**src/rtl/ff_bank_cmd_arbiter.sv**
```systemverilog
`default_nettype none
// ============================================================================
// Module      : ff_bank_cmd_arbiter
// Description : Owns a W-bit bank of JK-style flag bits and shares it between
//               two requesters. Commands (op, mask, repeat count) are granted
//               round-robin and applied to the masked bits for rep+1 cycles.
// Revision    : 1.0 - initial release
// ============================================================================
module ff_bank_cmd_arbiter #(
    parameter int W     = 8,
    parameter int REP_W = 4
) (
    input  logic             clk,
    input  logic             reset,
    input  logic             req0_valid,
    output logic             req0_ready,
    input  logic [1:0]       req0_op,
    input  logic [W-1:0]     req0_mask,
    input  logic [REP_W-1:0] req0_rep,
    input  logic             req1_valid,
    output logic             req1_ready,
    input  logic [1:0]       req1_op,
    input  logic [W-1:0]     req1_mask,
    input  logic [REP_W-1:0] req1_rep,
    input  logic             abort,
    output logic [W-1:0]     q,
    output logic             busy,
    output logic             done,
    output logic             done_id,
    output logic             done_aborted
);

    localparam logic [REP_W-1:0] C_CNT_ONE = 1;

    typedef enum logic [0:0] {
        S_IDLE  = 1'b0,
        S_APPLY = 1'b1
    } state_t;

    state_t             state_q, state_d;
    logic               rr_q, rr_d;
    logic [1:0]         op_q, op_d;
    logic [W-1:0]       mask_q, mask_d;
    logic [REP_W-1:0]   cnt_q, cnt_d;
    logic               id_q, id_d;
    logic [W-1:0]       bank_q, bank_d;
    logic               busy_q, busy_d;
    logic               done_q, done_d;
    logic               done_id_q, done_id_d;
    logic               done_aborted_q, done_aborted_d;

    logic               w_grant0;
    logic               w_grant1;
    logic               w_idle;
    logic [W-1:0]       w_jk_next;

    // Round-robin grant: a lone requester always wins, a tie goes to rr_q.
    always_comb begin
        w_idle     = (state_q == S_IDLE);
        w_grant0   = req0_valid & (~req1_valid | ~rr_q);
        w_grant1   = req1_valid & (~req0_valid |  rr_q);
        req0_ready = w_idle & w_grant0 & ~reset;
        req1_ready = w_idle & w_grant1 & ~reset;
    end

    // JK characteristic per bit with {j,k} = op: q+ = j&~q | ~k&q, masked.
    always_comb begin
        w_jk_next = (mask_q & (({W{op_q[1]}} & ~bank_q) | ({W{~op_q[0]}} & bank_q)))
                  | (~mask_q & bank_q);
    end

    // Next-state: accept a command in IDLE, apply it for rep+1 edges in APPLY.
    always_comb begin
        state_d        = state_q;
        rr_d           = rr_q;
        op_d           = op_q;
        mask_d         = mask_q;
        cnt_d          = cnt_q;
        id_d           = id_q;
        bank_d         = bank_q;
        busy_d         = busy_q;
        done_d         = 1'b0;
        done_id_d      = done_id_q;
        done_aborted_d = done_aborted_q;

        case (state_q)
            S_IDLE: begin
                if (req0_ready) begin
                    op_d    = req0_op;
                    mask_d  = req0_mask;
                    cnt_d   = req0_rep;
                    id_d    = 1'b0;
                    rr_d    = 1'b1;
                    state_d = S_APPLY;
                    busy_d  = 1'b1;
                end else if (req1_ready) begin
                    op_d    = req1_op;
                    mask_d  = req1_mask;
                    cnt_d   = req1_rep;
                    id_d    = 1'b1;
                    rr_d    = 1'b0;
                    state_d = S_APPLY;
                    busy_d  = 1'b1;
                end
            end
            S_APPLY: begin
                if (abort) begin
                    // Abort wins even on the final edge: bank is left untouched.
                    state_d        = S_IDLE;
                    busy_d         = 1'b0;
                    done_d         = 1'b1;
                    done_id_d      = id_q;
                    done_aborted_d = 1'b1;
                end else begin
                    bank_d = w_jk_next;
                    if (cnt_q == '0) begin
                        state_d        = S_IDLE;
                        busy_d         = 1'b0;
                        done_d         = 1'b1;
                        done_id_d      = id_q;
                        done_aborted_d = 1'b0;
                    end else begin
                        cnt_d = cnt_q - C_CNT_ONE;
                    end
                end
            end
            default: begin
                state_d = S_IDLE;
                busy_d  = 1'b0;
            end
        endcase
    end

    // State registers; reset discards any command and restores rr to 0.
    always_ff @(posedge clk) begin
        if (reset) begin
            state_q        <= S_IDLE;
            rr_q           <= 1'b0;
            op_q           <= 2'b00;
            mask_q         <= '0;
            cnt_q          <= '0;
            id_q           <= 1'b0;
            bank_q         <= '0;
            busy_q         <= 1'b0;
            done_q         <= 1'b0;
            done_id_q      <= 1'b0;
            done_aborted_q <= 1'b0;
        end else begin
            state_q        <= state_d;
            rr_q           <= rr_d;
            op_q           <= op_d;
            mask_q         <= mask_d;
            cnt_q          <= cnt_d;
            id_q           <= id_d;
            bank_q         <= bank_d;
            busy_q         <= busy_d;
            done_q         <= done_d;
            done_id_q      <= done_id_d;
            done_aborted_q <= done_aborted_d;
        end
    end

    assign q            = bank_q;
    assign busy         = busy_q;
    assign done         = done_q;
    assign done_id      = done_id_q;
    assign done_aborted = done_aborted_q;

endmodule
`default_nettype wire

```
**config.mk**
```make
export PLATFORM = ihp-sg13g2
export DESIGN_NAME = ff_bank_cmd_arbiter
export DESIGN_NICKNAME = d
export VERILOG_FILES = /design/src/rtl/ff_bank_cmd_arbiter.sv
export SDC_FILE = /design/constraint.sdc
export NUM_CORES = 1
export LEC_CHECK = 0
export BUFFER_PORTS_ARGS = -buffer_cell sg13g2_buf_4
export CORE_ASPECT_RATIO = 0.7
export CORE_MARGIN = 20
export CORE_UTILIZATION = 40
export DETAILED_ROUTE_END_ITERATION = 6
export PLACE_DENSITY = 0.62
export SETUP_SLACK_MARGIN = 0.15
export SLEW_MARGIN = 30
export SYNTH_ARGS = -nofsm -noshare
export SYNTH_HDL_FRONTEND = slang
export SYNTH_SLANG_ARGS = --single-unit
```
**constraint.sdc**
```tcl
create_clock -name clk -period 1.2 [get_ports clk]
set_input_delay 0.06 -clock clk [delete_from_list [all_inputs] [get_ports clk]]
set_output_delay 0.06 -clock clk [all_outputs]
set_load 0.005 [all_outputs]
```
==> run_summary.xml, run 1 <==
<?xml version="1.0" encoding="UTF-8"?>
<metrics>
  <group name="run_status">
    <metric name="status" unit="">completed</metric>
  </group>
  <group name="floorplan">
    <metric name="fp.dieH" unit="um">112</metric>
    <metric name="tapCellCount" unit="">0</metric>
    <metric name="ios" unit="">47</metric>
    <metric name="die_w" unit="um">143</metric>
    <metric name="floorplan.core_area" unit="um^2">6960</metric>
    <metric name="initial_core_util" unit="%">42.5</metric>
    <metric name="dieArea" unit="um^2">16000</metric>
    <metric name="rows" unit="">18</metric>
  </group>
  <group name="placed_design">
    <metric name="worst_case_setup_slack_after_placement" unit="ns">0.103</metric>
    <metric name="routability_cong" unit="">0.509</metric>
    <metric name="port-buffer-count" unit="">46</metric>
    <metric name="hpwlAfterDp" unit="um">4840</metric>
  </group>
  <group name="cells_and_area">
    <metric name="fin_util" unit="%">58.2</metric>
    <metric name="final_net_count" unit="">316</metric>
    <metric name="syn2layout_area_growth" unit="%">37.0</metric>
    <metric name="insertedDiodeCount" unit="">0</metric>
    <metric name="nFillCells" unit="">405</metric>
    <metric name="drive_above_1_share" unit="%">25.7</metric>
  </group>
  <group name="logic_synthesis">
    <metric name="post_synth_most_frequent_cells" unit="">29 x sg13g2_dfrbpq_1, 23 x sg13g2_inv_1, 18 x sg13g2_a21oi_1</metric>
    <metric name="netlist_top_cells_area" unit="">sg13g2_dfrbpq_1 48%, sg13g2_mux2_1 7.4%, sg13g2_a21oi_1 5.5%</metric>
    <metric name="ys_warn_count" unit="">1</metric>
    <metric name="yosysSeqAreaShare" unit="%">48.0</metric>
    <metric name="postSynthCellCount" unit="">189</metric>
    <metric name="syn-cell-area" unit="um^2">2960</metric>
    <metric name="yosys_register_bits" unit="">29</metric>
    <metric name="synthFlopType" unit="">sg13g2_dfrbpq_1</metric>
    <metric name="post_synth_num_cell_types" unit="">27</metric>
    <metric name="synth_top_area_share" unit="%">48.0</metric>
    <metric name="syn-mean-instance-area" unit="um^2">15.6</metric>
    <metric name="synthDominantAreaCellType" unit="">sg13g2_dfrbpq_1</metric>
    <metric name="dominant_cell_by_count_in_the_synthesized_netlist" unit="">sg13g2_dfrbpq_1</metric>
  </group>
  <group name="timing">
    <metric name="fin_worst_hold_slack" unit="ns">0.0409</metric>
    <metric name="post_route_clock_period_utilization" unit="%">80.9</metric>
    <metric name="achievable-frequency" unit="GHz">1.03</metric>
    <metric name="finalCriticalPeriod" unit="ns">0.970</metric>
    <metric name="timing_max_transition_violations_final" unit="">0</metric>
    <metric name="fin_setup_tns" unit="ns">0</metric>
    <metric name="drv_fanout" unit="">0</metric>
    <metric name="maxSlewHeadroom" unit="%">92.6</metric>
    <metric name="timing_hold_violations_final" unit="">0</metric>
    <metric name="worstMarginPinSlew" unit="ns">0.186</metric>
    <metric name="setup_slack" unit="ns">0.230</metric>
    <metric name="finalSetupViolCount" unit="">0</metric>
    <metric name="setup_repair_after_global_routing_missed_its_margin" unit="">no</metric>
    <metric name="skew" unit="ns">0.00594</metric>
  </group>
  <group name="worst_setup_path">
    <metric name="crit_type" unit="">flop to flop</metric>
    <metric name="timing.critical_path.fanout_max" unit="">6</metric>
    <metric name="regToRegEndpoint" unit="">cnt_q[0]</metric>
    <metric name="worst_path_largest_cell_delay" unit="ns">0.21</metric>
    <metric name="timing.reg2reg.worst_path_depth" unit="">5</metric>
    <metric name="required" unit="ns">1.30</metric>
    <metric name="crit_path_cell_trace" unit="">or4_1 -&gt; a22oi_1 -&gt; buf_2 -&gt; mux2_1 -&gt; a21oi_1</metric>
    <metric name="critPathArrivalTime" unit="ns">1.07</metric>
    <metric name="reg2reg_from" unit="">cnt_q[3]</metric>
    <metric name="critPathLaunchType" unit="">flop</metric>
    <metric name="critical_path.slowest_cell" unit="">sg13g2_dfrbpq_1</metric>
    <metric name="path_buf_inv" unit="">1</metric>
    <metric name="critPathTopFamily" unit="">flip-flops</metric>
    <metric name="critical_path.endpoint_type" unit="">flop</metric>
    <metric name="ff2ff_setup_slack" unit="ns">0.23</metric>
  </group>
  <group name="drt">
    <metric name="number_of_design_rule_violations_left_after_detail_routing" unit="">0</metric>
    <metric name="total_number_of_vias" unit="">1407</metric>
    <metric name="routed_wirelength" unit="um">5980</metric>
    <metric name="routed_wire_length_per_instance" unit="um">21.1</metric>
    <metric name="via_density_per_instance" unit="">4.95</metric>
    <metric name="metal4_length" unit="um">7</metric>
    <metric name="starting_drc_count_in_detailed_routing" unit="">45</metric>
    <metric name="wl_metal2" unit="um">3190</metric>
    <metric name="route.metal3.wl" unit="um">2780</metric>
    <metric name="drt_pass1_iterations" unit="">4</metric>
    <metric name="drtAntennaViolNets" unit="">0</metric>
  </group>
  <group name="cts">
    <metric name="clock-root-buffer" unit="">sg13g2_buf_4</metric>
    <metric name="clock_tree.htree_level_count" unit="">3</metric>
    <metric name="clk_transition_reported_paths" unit="ns">0.04</metric>
    <metric name="cts_buffers" unit="">9</metric>
    <metric name="clock_path_buffers" unit="">2</metric>
    <metric name="clk-insertion-delay-late" unit="ns">0.22</metric>
    <metric name="cts_tree" unit="">done</metric>
    <metric name="tritoncts_num_sinks" unit="">29</metric>
  </group>
  <group name="global_routing">
    <metric name="grt.overflow.total" unit="">0</metric>
    <metric name="global_route.usage.total" unit="%">5.63</metric>
    <metric name="first_pass_grt_wire_length" unit="um">9570</metric>
    <metric name="number_of_antenna_violations_at_the_first_check_in_global_routing" unit="">0</metric>
    <metric name="vias_in_the_first_global_route" unit="">1560</metric>
    <metric name="pin_count_of_the_biggest_net_entering_global_routing" unit="">9</metric>
  </group>
  <group name="pwr">
    <metric name="leakagePower" unit="uW">0.202</metric>
    <metric name="cellPowerDensity" unit="nW/um^2">547</metric>
    <metric name="max-vdd-ir-drop" unit="uV">4270</metric>
  </group>
  <group name="worst_hold_path">
    <metric name="min_to" unit="">rr_q</metric>
    <metric name="holdPathStages" unit="">3</metric>
    <metric name="timing.hold.worst.start" unit="">req0_valid</metric>
    <metric name="hp-class" unit="">primary input to flop</metric>
  </group>
  <group name="job">
    <metric name="max_cap_viol_count" unit="">0</metric>
  </group>
</metrics>
-- placed cells by master (no fill, tap or decap), types with 2 or more instances in the layout --
cell type / Yosys / layout
sg13g2_nor2b_1: 12 / 12
sg13g2_nand2_1: 4 / 4
sg13g2_nand3_1: 10 / 10
sg13g2_and2_1: 5 / 4
sg13g2_dfrbpq_1: 29 / 27
sg13g2_nor3_2: 1 / 2
sg13g2_or2_1: 2 / 2
sg13g2_or4_1: 3 / 3
sg13g2_a21oi_1: 18 / 18
sg13g2_buf_1: 7 / 10
sg13g2_buf_2: 2 / 9
sg13g2_buf_4: 1 / 55
sg13g2_nand2b_1: 2 / 2
sg13g2_tiehi: 1 / 29
sg13g2_dfrbpq_2: 0 / 2
sg13g2_mux2_1: 12 / 12
sg13g2_nor2_1: 16 / 16
sg13g2_nor3_1: 5 / 4
sg13g2_o21ai_1: 17 / 17
sg13g2_a22oi_1: 10 / 10
sg13g2_inv_1: 23 / 26
sg13g2_nor4_1: 2 / 2
-- per-layer routing --
layer	vias to the layer above	share of wire, %	GRT usage (%)
Metal5	-	0	0
Metal4	0	0.12	0
Metal3	3	47	9.68
Metal2	584	53	13.2
Metal1	820	-	-
-- through the flow --
stage	instance area (um^2)	total power (uW)	std cells
after floorplan	3160	1580	217
after detailed placement	3820	1690	265
after CTS	4030	2230	282
after global routing	4050	2320	284
final	4050	2220	284
after global placement	3820	1690	265
-- worst max-delay path by stage --
stage / start / endpoint / slack (ns) / depth (start not counted)
CTS: state_q / req1_ready / 0.16 / 4
finish: cnt_q[3] / cnt_q[0] / 0.23 / 5
global placement: cnt_q[3] / cnt_q[0] / 0.1 / 4
floorplan: cnt_q[0] / cnt_q[0] / 0.25 / 5
detailed placement: cnt_q[3] / cnt_q[0] / 0.10 / 4
global route: state_q / req1_ready / 0.16 / 4
-- cell families after synthesis --
kind of cell | Yosys count | share of synthesized area, %
AO/OA/AOI/OAI | 45 | 14.4
buffers and inverters | 35 | 8.65
flip-flops | 29 | 48.0
multiplexers | 12 | 7.36
other | 1 | 0.245
AND/OR/NAND/NOR | 67 | 21.3
-- sequential cells by signal, summed over array words and instances (netlist names) --
name,flops
mask_q,8
q,8
cnt_q,4
op_q,2
busy,1
done,1
done_aborted,1
done_id,1
id_q,1
rr_q,1
state_q,1
-- worst reg2reg max path, delay by kind of cell, from the launching register on --
family	cells	stage delay, ns
AO/OA/AOI/OAI	2	0.14
buffers and inverters	1	0.12
flip-flops	1	0.21
multiplexers	1	0.17
AND/OR/NAND/NOR	1	0.21
-- what timing repair did --
action                     in CTS  in global routing
setup buffers                   4                  2
gates resized for setup         1                  6
hold buffers                    1                  0
hold endpoints to repair        2                  0
pin swaps                       2                  2
setup endpoints to repair       7                 16
-- power by group --
| group | switching, uW | internal (uW) | total, uW |
|---|---|---|---|
| Clock | 243 | 281 | 524 |
| Sequential | 26.4 | 1380 | 1400 |
| Combinational | 128 | 162 | 290 |
-- layout make-up --
type	count	area, um^2	share of cell area, %
clock buffers	9	131	3.22
clock inverters	3	16.3	0.403
inverters	23	125	3.09
multi-input cells	124	1280	31.7
flip-flops and latches	29	1420	35.2
tie cells	29	210	5.19
repair buffers	67	862	21.3
Note: power is estimated with default switching activity, not from simulation.
==> run 2: changes to the inputs <==
Settings changed: PLACE_DENSITY 0.62 to 0.65.
Clock period 1.2 ns to 0.8 ns, I/O delays scaled along.
==> run_summary.xml, run 2 (synthesis gave the netlist of run 1 again) <==
<?xml version="1.0" encoding="UTF-8"?>
<metrics>
  <group name="worst_setup_path">
    <metric name="crit_path_cell_trace" unit="">nor2b_2 -&gt; a22oi_1 -&gt; buf_1 -&gt; or4_1 -&gt; a21oi_2</metric>
    <metric name="critPathTopFamily" unit="">simple AND/OR/NAND/NOR gates</metric>
    <metric name="critical_path_depth" unit="">5</metric>
    <metric name="worst_path_largest_cell_delay" unit="ns">0.22</metric>
    <metric name="setup.worst_path.start" unit="">state_q</metric>
    <metric name="ff2ff_setup_slack" unit="ns">-0.18</metric>
    <metric name="timing.critical_path.fanout_max" unit="">4</metric>
    <metric name="critical_path.slowest_cell" unit="">sg13g2_dfrbpq_2</metric>
    <metric name="worstSetupEndpoint" unit="">cnt_q[2]</metric>
    <metric name="critPathArrivalTime" unit="ns">1.07</metric>
    <metric name="critical_path.endpoint_type" unit="">flop</metric>
    <metric name="required" unit="ns">0.89</metric>
    <metric name="regToRegEndpoint" unit="">cnt_q[2]</metric>
    <metric name="timing.reg2reg.worst_path_depth" unit="">5</metric>
    <metric name="crit_type" unit="">flop to flop</metric>
    <metric name="critPathLaunchType" unit="">flop</metric>
    <metric name="reg2reg_from" unit="">state_q</metric>
    <metric name="path_buf_inv" unit="">1</metric>
  </group>
  <group name="cts">
    <metric name="cts_tree" unit="">done</metric>
    <metric name="cts_buffers" unit="">9</metric>
    <metric name="clock-root-buffer" unit="">sg13g2_buf_4</metric>
    <metric name="clk_transition_reported_paths" unit="ns">0.04</metric>
    <metric name="clock_path_buffers" unit="">2</metric>
    <metric name="clock_tree.htree_level_count" unit="">3</metric>
    <metric name="tritoncts_num_sinks" unit="">29</metric>
    <metric name="clk-insertion-delay-late" unit="ns">0.22</metric>
  </group>
  <group name="cells_and_area">
    <metric name="fin_util" unit="%">65.9</metric>
    <metric name="drive_above_1_share" unit="%">32.8</metric>
    <metric name="syn2layout_area_growth" unit="%">54.9</metric>
    <metric name="final_net_count" unit="">352</metric>
    <metric name="leading_cell_type_in_the_layout_fill_and_taps_excluded" unit="">sg13g2_buf_4</metric>
    <metric name="mostFrequentLayoutCells" unit="">54 x sg13g2_buf_4, 38 x sg13g2_buf_1, 29 x sg13g2_tiehi</metric>
    <metric name="insertedDiodeCount" unit="">0</metric>
  </group>
  <group name="drt">
    <metric name="via_density_per_instance" unit="">4.91</metric>
    <metric name="total_number_of_vias" unit="">1586</metric>
    <metric name="number_of_design_rule_violations_left_after_detail_routing" unit="">0</metric>
    <metric name="drt_pass1_iterations" unit="">4</metric>
    <metric name="routed_wirelength" unit="um">6680</metric>
    <metric name="routed_wire_length_per_instance" unit="um">20.7</metric>
    <metric name="drtAntennaViolNets" unit="">0</metric>
    <metric name="starting_drc_count_in_detailed_routing" unit="">86</metric>
  </group>
  <group name="global_routing">
    <metric name="grt.overflow.total" unit="">0</metric>
    <metric name="groute.layer.metal3.usage" unit="%">10.3</metric>
    <metric name="groute.layer.metal4.usage" unit="%">0</metric>
    <metric name="grt_use_metal2" unit="%">14.1</metric>
    <metric name="pin_count_of_the_biggest_net_entering_global_routing" unit="">9</metric>
    <metric name="grt_most_used_layer" unit="">Metal2</metric>
    <metric name="global_route.usage.total" unit="%">5.99</metric>
    <metric name="number_of_antenna_violations_at_the_first_check_in_global_routing" unit="">0</metric>
    <metric name="vias_in_the_first_global_route" unit="">1753</metric>
    <metric name="first_pass_grt_wire_length" unit="um">10500</metric>
  </group>
  <group name="run_status">
    <metric name="violated_checks" unit="">setup timing</metric>
    <metric name="status" unit="">finished, violations left</metric>
  </group>
  <group name="timing">
    <metric name="achievable-frequency" unit="GHz">1.02</metric>
    <metric name="drv_fanout" unit="">0</metric>
    <metric name="finalSetupViolCount" unit="">30</metric>
    <metric name="post_route_clock_period_utilization" unit="%">122</metric>
    <metric name="setup_repair_after_global_routing_missed_its_margin" unit="">yes</metric>
    <metric name="timing_hold_violations_final" unit="">0</metric>
    <metric name="setup_slack" unit="ns">-0.179</metric>
    <metric name="skew" unit="ns">0.00561</metric>
    <metric name="maxSlewHeadroom" unit="%">93.5</metric>
    <metric name="fin_worst_hold_slack" unit="ns">0.0234</metric>
    <metric name="finalCriticalPeriod" unit="ns">0.979</metric>
    <metric name="worstMarginPinSlew" unit="ns">0.162</metric>
    <metric name="timing_max_transition_violations_final" unit="">0</metric>
  </group>
  <group name="floorplan">
    <metric name="dieArea" unit="um^2">16000</metric>
    <metric name="rows" unit="">18</metric>
    <metric name="initial_core_util" unit="%">42.5</metric>
    <metric name="fp.dieH" unit="um">112</metric>
    <metric name="floorplan.core_area" unit="um^2">6960</metric>
    <metric name="ios" unit="">47</metric>
    <metric name="tapCellCount" unit="">0</metric>
    <metric name="die_w" unit="um">143</metric>
  </group>
  <group name="pwr">
    <metric name="swShare" unit="%">18.4</metric>
    <metric name="clk_pwr_share" unit="%">23.4</metric>
    <metric name="leakagePower" unit="uW">0.182</metric>
    <metric name="total_switching_power" unit="uW">649</metric>
    <metric name="cellPowerDensity" unit="nW/um^2">768</metric>
    <metric name="internal_power" unit="uW">2870</metric>
    <metric name="reg_power_share" unit="%">59.9</metric>
    <metric name="max-vdd-ir-drop" unit="uV">5410</metric>
    <metric name="combPwrFrac" unit="%">16.7</metric>
  </group>
  <group name="placed_design">
    <metric name="hpwlAfterDp" unit="um">5110</metric>
    <metric name="port-buffer-count" unit="">46</metric>
    <metric name="routability_cong" unit="">0.508</metric>
  </group>
  <group name="job">
    <metric name="max_cap_viol_count" unit="">0</metric>
  </group>
  <group name="worst_hold_path">
    <metric name="hp-class" unit="">primary input to flop</metric>
  </group>
</metrics>
==> run 2: worst min-delay path, stage by stage <==
cell and delay [ns]:
sg13g2_buf_4 0.07, sg13g2_a22oi_1 0.06, sg13g2_nor2_1 0.04
==> run 2: cell type report <==
cell class / instances / area, um^2
fill: 359 / 2380
sequential: 29 / 1430
multi-input combinational: 124 / 1370
timing repair buffer: 103 / 1280
tie: 29 / 210
clock buffer: 12 / 152
inverter: 23 / 125
clock inverter: 3 / 16.3
==> run 2: stage by stage <==
step | power (uW) | instances | TNS [ns] | area, um^2 | setup WS [ns]
4_1_cts | 3510 | 320 | -2.99 | 4510 | -0.156
2_1_floorplan | 2390 | 217 | -0.976 | 3210 | -0.123
3_3_place_gp | 2600 | 289 | -2.55 | 4070 | -0.141
6_report | 3520 | 323 | -2.86 | 4580 | -0.179
3_5_place_dp | 2610 | 289 | -3.06 | 4070 | -0.173
5_1_grt | 3680 | 323 | -4.55 | 4580 | -0.219
==> run 2: worst min-delay path by stage <==
stage	from	cells after the start	slack [ns]	end
detailed placement	req0_valid	3	0.24	rr_q
CTS	req0_valid	3	0.01	rr_q
floorplan	req0_valid	2	0.15	rr_q
finish	req0_valid	3	0.02	rr_q
global route	abort	3	0.03	done_aborted
global placement	req0_valid	3	0.24	rr_q
==> run 2: power by group through the flow <==
stage                     sequential [uW]  clock (uW)  combinational [uW]
after floorplan                      2130           0                 263
after global placement               2120           0                 472
after detailed placement             2120           0                 482
after CTS                            2110         848                 558
after global routing                 2110         922                 645
final                                2110         825                 588
==> run 2: what timing repair did <==
action	4_1_cts	5_1_grt
setup buffers	16	3
setup endpoints to repair	31	31
resized for setup	24	12
pin swaps	18	8
hold buffers	0	0
==> run 2: metal layers <==
layer   routed length [um]  up-vias
Metal4                  95        0
Metal5                   0        -
Metal2                3530      664
Metal3                3060       23
Metal1                   -      899
==> run 3: changes to the inputs <==
Settings changed: ABC_AREA from default to 1.
==> run_summary.xml, run 3 <==
<?xml version="1.0" encoding="UTF-8"?>
<metrics>
  <group name="cells_and_area">
    <metric name="nFillCells" unit="">361</metric>
    <metric name="multiInputGateArea" unit="um^2">1400</metric>
    <metric name="insertedDiodeCount" unit="">0</metric>
    <metric name="layout.cell_area.non_filler" unit="um^2">4660</metric>
    <metric name="mostFrequentLayoutCells" unit="">54 x sg13g2_buf_4, 37 x sg13g2_nand2_1, 36 x sg13g2_buf_1</metric>
    <metric name="final_cells" unit="">348</metric>
    <metric name="leading_cell_type_in_the_layout_fill_and_taps_excluded" unit="">sg13g2_buf_4</metric>
    <metric name="drive_above_1_share" unit="%">31.3</metric>
    <metric name="final_net_count" unit="">380</metric>
    <metric name="syn2layout_area_growth" unit="%">59.5</metric>
    <metric name="seqCellArea" unit="um^2">1430</metric>
  </group>
  <group name="global_routing">
    <metric name="vias_in_the_first_global_route" unit="">1836</metric>
    <metric name="global_route.usage.total" unit="%">6.25</metric>
    <metric name="number_of_antenna_violations_at_the_first_check_in_global_routing" unit="">0</metric>
    <metric name="first_pass_grt_wire_length" unit="um">10900</metric>
    <metric name="grt.overflow.total" unit="">0</metric>
    <metric name="pin_count_of_the_biggest_net_entering_global_routing" unit="">9</metric>
  </group>
  <group name="worst_setup_path">
    <metric name="worst_path_largest_cell_delay" unit="ns">0.21</metric>
    <metric name="critical-path-top-cell-by-count" unit="">sg13g2_nand3_1</metric>
    <metric name="critical_path_depth" unit="">8</metric>
    <metric name="required" unit="ns">0.89</metric>
    <metric name="critPathTopFamily" unit="">buffers and inverters</metric>
    <metric name="critical_path.slowest_cell" unit="">sg13g2_dfrbpq_2</metric>
    <metric name="timing.critical_path.fanout_max" unit="">5</metric>
    <metric name="critPathLaunchType" unit="">flop</metric>
    <metric name="crit_type" unit="">flop to flop</metric>
    <metric name="path_buf_inv" unit="">4</metric>
    <metric name="timing.reg2reg.worst_path_depth" unit="">8</metric>
    <metric name="crit_path_cell_trace" unit="">inv_8 -&gt; nand3_1 -&gt; buf_1 -&gt; o21ai_1 -&gt; buf_2 -&gt; buf_8 -&gt; nand3_1 -&gt; a21oi_1</metric>
    <metric name="critical_path.endpoint_type" unit="">flop</metric>
    <metric name="critPathArrivalTime" unit="ns">1.12</metric>
  </group>
  <group name="cts">
    <metric name="clock-root-buffer" unit="">sg13g2_buf_4</metric>
    <metric name="cts_buffers" unit="">9</metric>
    <metric name="tritoncts_num_sinks" unit="">29</metric>
    <metric name="clock_path_buffers" unit="">2</metric>
    <metric name="postCtsHoldBufs" unit="">0</metric>
    <metric name="cts_tree" unit="">done</metric>
    <metric name="clk_transition_reported_paths" unit="ns">0.04</metric>
    <metric name="clock_tree.htree_level_count" unit="">3</metric>
    <metric name="clk-insertion-delay-late" unit="ns">0.22</metric>
  </group>
  <group name="drt">
    <metric name="number_of_design_rule_violations_left_after_detail_routing" unit="">0</metric>
    <metric name="via_density_per_instance" unit="">4.84</metric>
    <metric name="metal4_length" unit="um">183</metric>
    <metric name="drtAntennaViolNets" unit="">0</metric>
    <metric name="starting_drc_count_in_detailed_routing" unit="">45</metric>
    <metric name="routed_wirelength" unit="um">6870</metric>
    <metric name="wl_metal2" unit="um">3420</metric>
    <metric name="routed_wire_length_per_instance" unit="um">19.7</metric>
    <metric name="drt_pass1_iterations" unit="">4</metric>
    <metric name="route.metal3.wl" unit="um">3270</metric>
    <metric name="total_number_of_vias" unit="">1686</metric>
  </group>
  <group name="floorplan">
    <metric name="die_w" unit="um">142</metric>
    <metric name="floorplan.core_area" unit="um^2">6920</metric>
    <metric name="tapCellCount" unit="">0</metric>
    <metric name="rows" unit="">18</metric>
    <metric name="fp.dieH" unit="um">112</metric>
    <metric name="initial_core_util" unit="%">42.2</metric>
    <metric name="ios" unit="">47</metric>
    <metric name="dieArea" unit="um^2">15800</metric>
  </group>
  <group name="placed_design">
    <metric name="placed_cell_area" unit="um^2">4120</metric>
    <metric name="routability_cong" unit="">0.539</metric>
    <metric name="port-buffer-count" unit="">46</metric>
    <metric name="worst_case_setup_slack_after_placement" unit="ns">-0.188</metric>
    <metric name="place.detailed.instances" unit="">318</metric>
    <metric name="hpwlAfterDp" unit="um">5310</metric>
  </group>
  <group name="logic_synthesis">
    <metric name="yosys_register_bits" unit="">29</metric>
    <metric name="synth_top_area_share" unit="%">48.6</metric>
    <metric name="synth_compound_area_share" unit="%">9.94</metric>
    <metric name="yosysSeqAreaShare" unit="%">48.6</metric>
    <metric name="dominant_cell_by_count_in_the_synthesized_netlist" unit="">sg13g2_nand2_1</metric>
    <metric name="netlist_top_cells_area" unit="">sg13g2_dfrbpq_1 49%, sg13g2_nand2_1 11%, sg13g2_nand3_1 9.6%</metric>
    <metric name="combinational_family_with_the_most_area_after_synthesis" unit="">simple AND/OR/NAND/NOR gates</metric>
    <metric name="syn-mean-instance-area" unit="um^2">13.7</metric>
    <metric name="post_synth_most_frequent_cells" unit="">43 x sg13g2_nand2_1, 31 x sg13g2_nand3_1, 29 x sg13g2_dfrbpq_1</metric>
    <metric name="post_synth_num_cell_types" unit="">18</metric>
    <metric name="synth_simple_gate_area_share" unit="%">33.5</metric>
    <metric name="syn-cell-area" unit="um^2">2920</metric>
    <metric name="synth.area.mux_share" unit="%">0</metric>
    <metric name="postSynthCellCount" unit="">214</metric>
    <metric name="synthDominantAreaCellType" unit="">sg13g2_dfrbpq_1</metric>
    <metric name="synthFlopType" unit="">sg13g2_dfrbpq_1</metric>
    <metric name="synth_xor_xnor_area_share" unit="%">0.497</metric>
    <metric name="ys_warn_count" unit="">1</metric>
  </group>
  <group name="timing">
    <metric name="drv_fanout" unit="">0</metric>
    <metric name="post_route_clock_period_utilization" unit="%">128</metric>
    <metric name="fin_setup_tns" unit="ns">-4.84</metric>
    <metric name="worstMarginPinSlew" unit="ns">0.267</metric>
    <metric name="skew" unit="ns">0.00446</metric>
    <metric name="timing_hold_violations_final" unit="">0</metric>
    <metric name="maxSlewHeadroom" unit="%">89.3</metric>
    <metric name="setup_slack" unit="ns">-0.226</metric>
    <metric name="finalCriticalPeriod" unit="ns">1.03</metric>
    <metric name="timing_max_transition_violations_final" unit="">0</metric>
    <metric name="achievable-frequency" unit="GHz">0.975</metric>
    <metric name="finalSetupViolCount" unit="">31</metric>
    <metric name="setup_repair_after_global_routing_missed_its_margin" unit="">yes</metric>
  </group>
  <group name="pwr">
    <metric name="design_power_total" unit="uW">3610</metric>
    <metric name="leakagePower" unit="uW">0.175</metric>
    <metric name="max-vdd-ir-drop" unit="uV">13800</metric>
    <metric name="cellPowerDensity" unit="nW/um^2">774</metric>
  </group>
  <group name="run_status">
    <metric name="violated_checks" unit="">setup timing</metric>
    <metric name="status" unit="">finished, violations left</metric>
  </group>
  <group name="worst_hold_path">
    <metric name="holdPathStages" unit="">3</metric>
    <metric name="hp-class" unit="">primary input to flop</metric>
  </group>
  <group name="job">
    <metric name="max_cap_viol_count" unit="">0</metric>
  </group>
</metrics>
[run 3: timing repair]
item	in CTS	in global routing
setup buffers	11	7
pin swaps	5	15
endpoints found under the setup margin	31	31
gates resized for setup	19	30
[run 3: per-layer routing]
metal | vias up | part of all wire, % | GRT usage [%]
Metal5 | - | 0 | 0
Metal4 | 0 | 2.7 | 0
Metal3 | 24 | 48 | 11.0
Metal2 | 715 | 50 | 14.4
Metal1 | 947 | - | -
[run 3: worst min-delay path: cells and delay by family]
family,cells,cell delay [ns]
buffers and inverters,1,0.07
AOI/OAI and AO/OA,1,0.05
and+or+nand+nor,1,0.05
[run 3: cells by family after synthesis]
kind of cell | Yosys count
other | 1
AOI/OAI and AO/OA | 32
and+or+nand+nor | 119
buffers and inverters | 32
DFF | 29
xor gates and xnor gates | 1
[run 3: worst paths after layout]
kind / startpoint / to / slack, ns
setup / recovery: state_q / op_q[1] / -0.23
hold / removal: abort / done_aborted / 0.03
setup reg to reg: state_q / op_q[1] / -0.23
hold reg to reg: q[5] / q[5] / 0.30
[run 3: cell type report]
type / count / share of cell area, %
Inverter: 23 / 3.00
Tie cell: 29 / 4.52
Sequential cell: 29 / 30.6
Timing Repair Buffer: 103 / 28.7
Clock buffer: 9 / 2.80
Clock inverter: 3 / 0.350
Multi-Input combinational cell: 152 / 30.0
[run 3: per-stage QoR]
step	hold WS, ns	utilization, %
floorplan	0.150	-
global placement	0.237	59.5
detailed placement	0.236	59.5
CTS	0.0101	64.2
global route	0.0330	67.3
finish	0.0294	67.3
[run 3: where the power goes]
group	total (uW)	switching (uW)	internal [uW]
clock	775	353	421
combinational	703	313	390
sequential	2130	42.3	2090
total	3610	709	2900
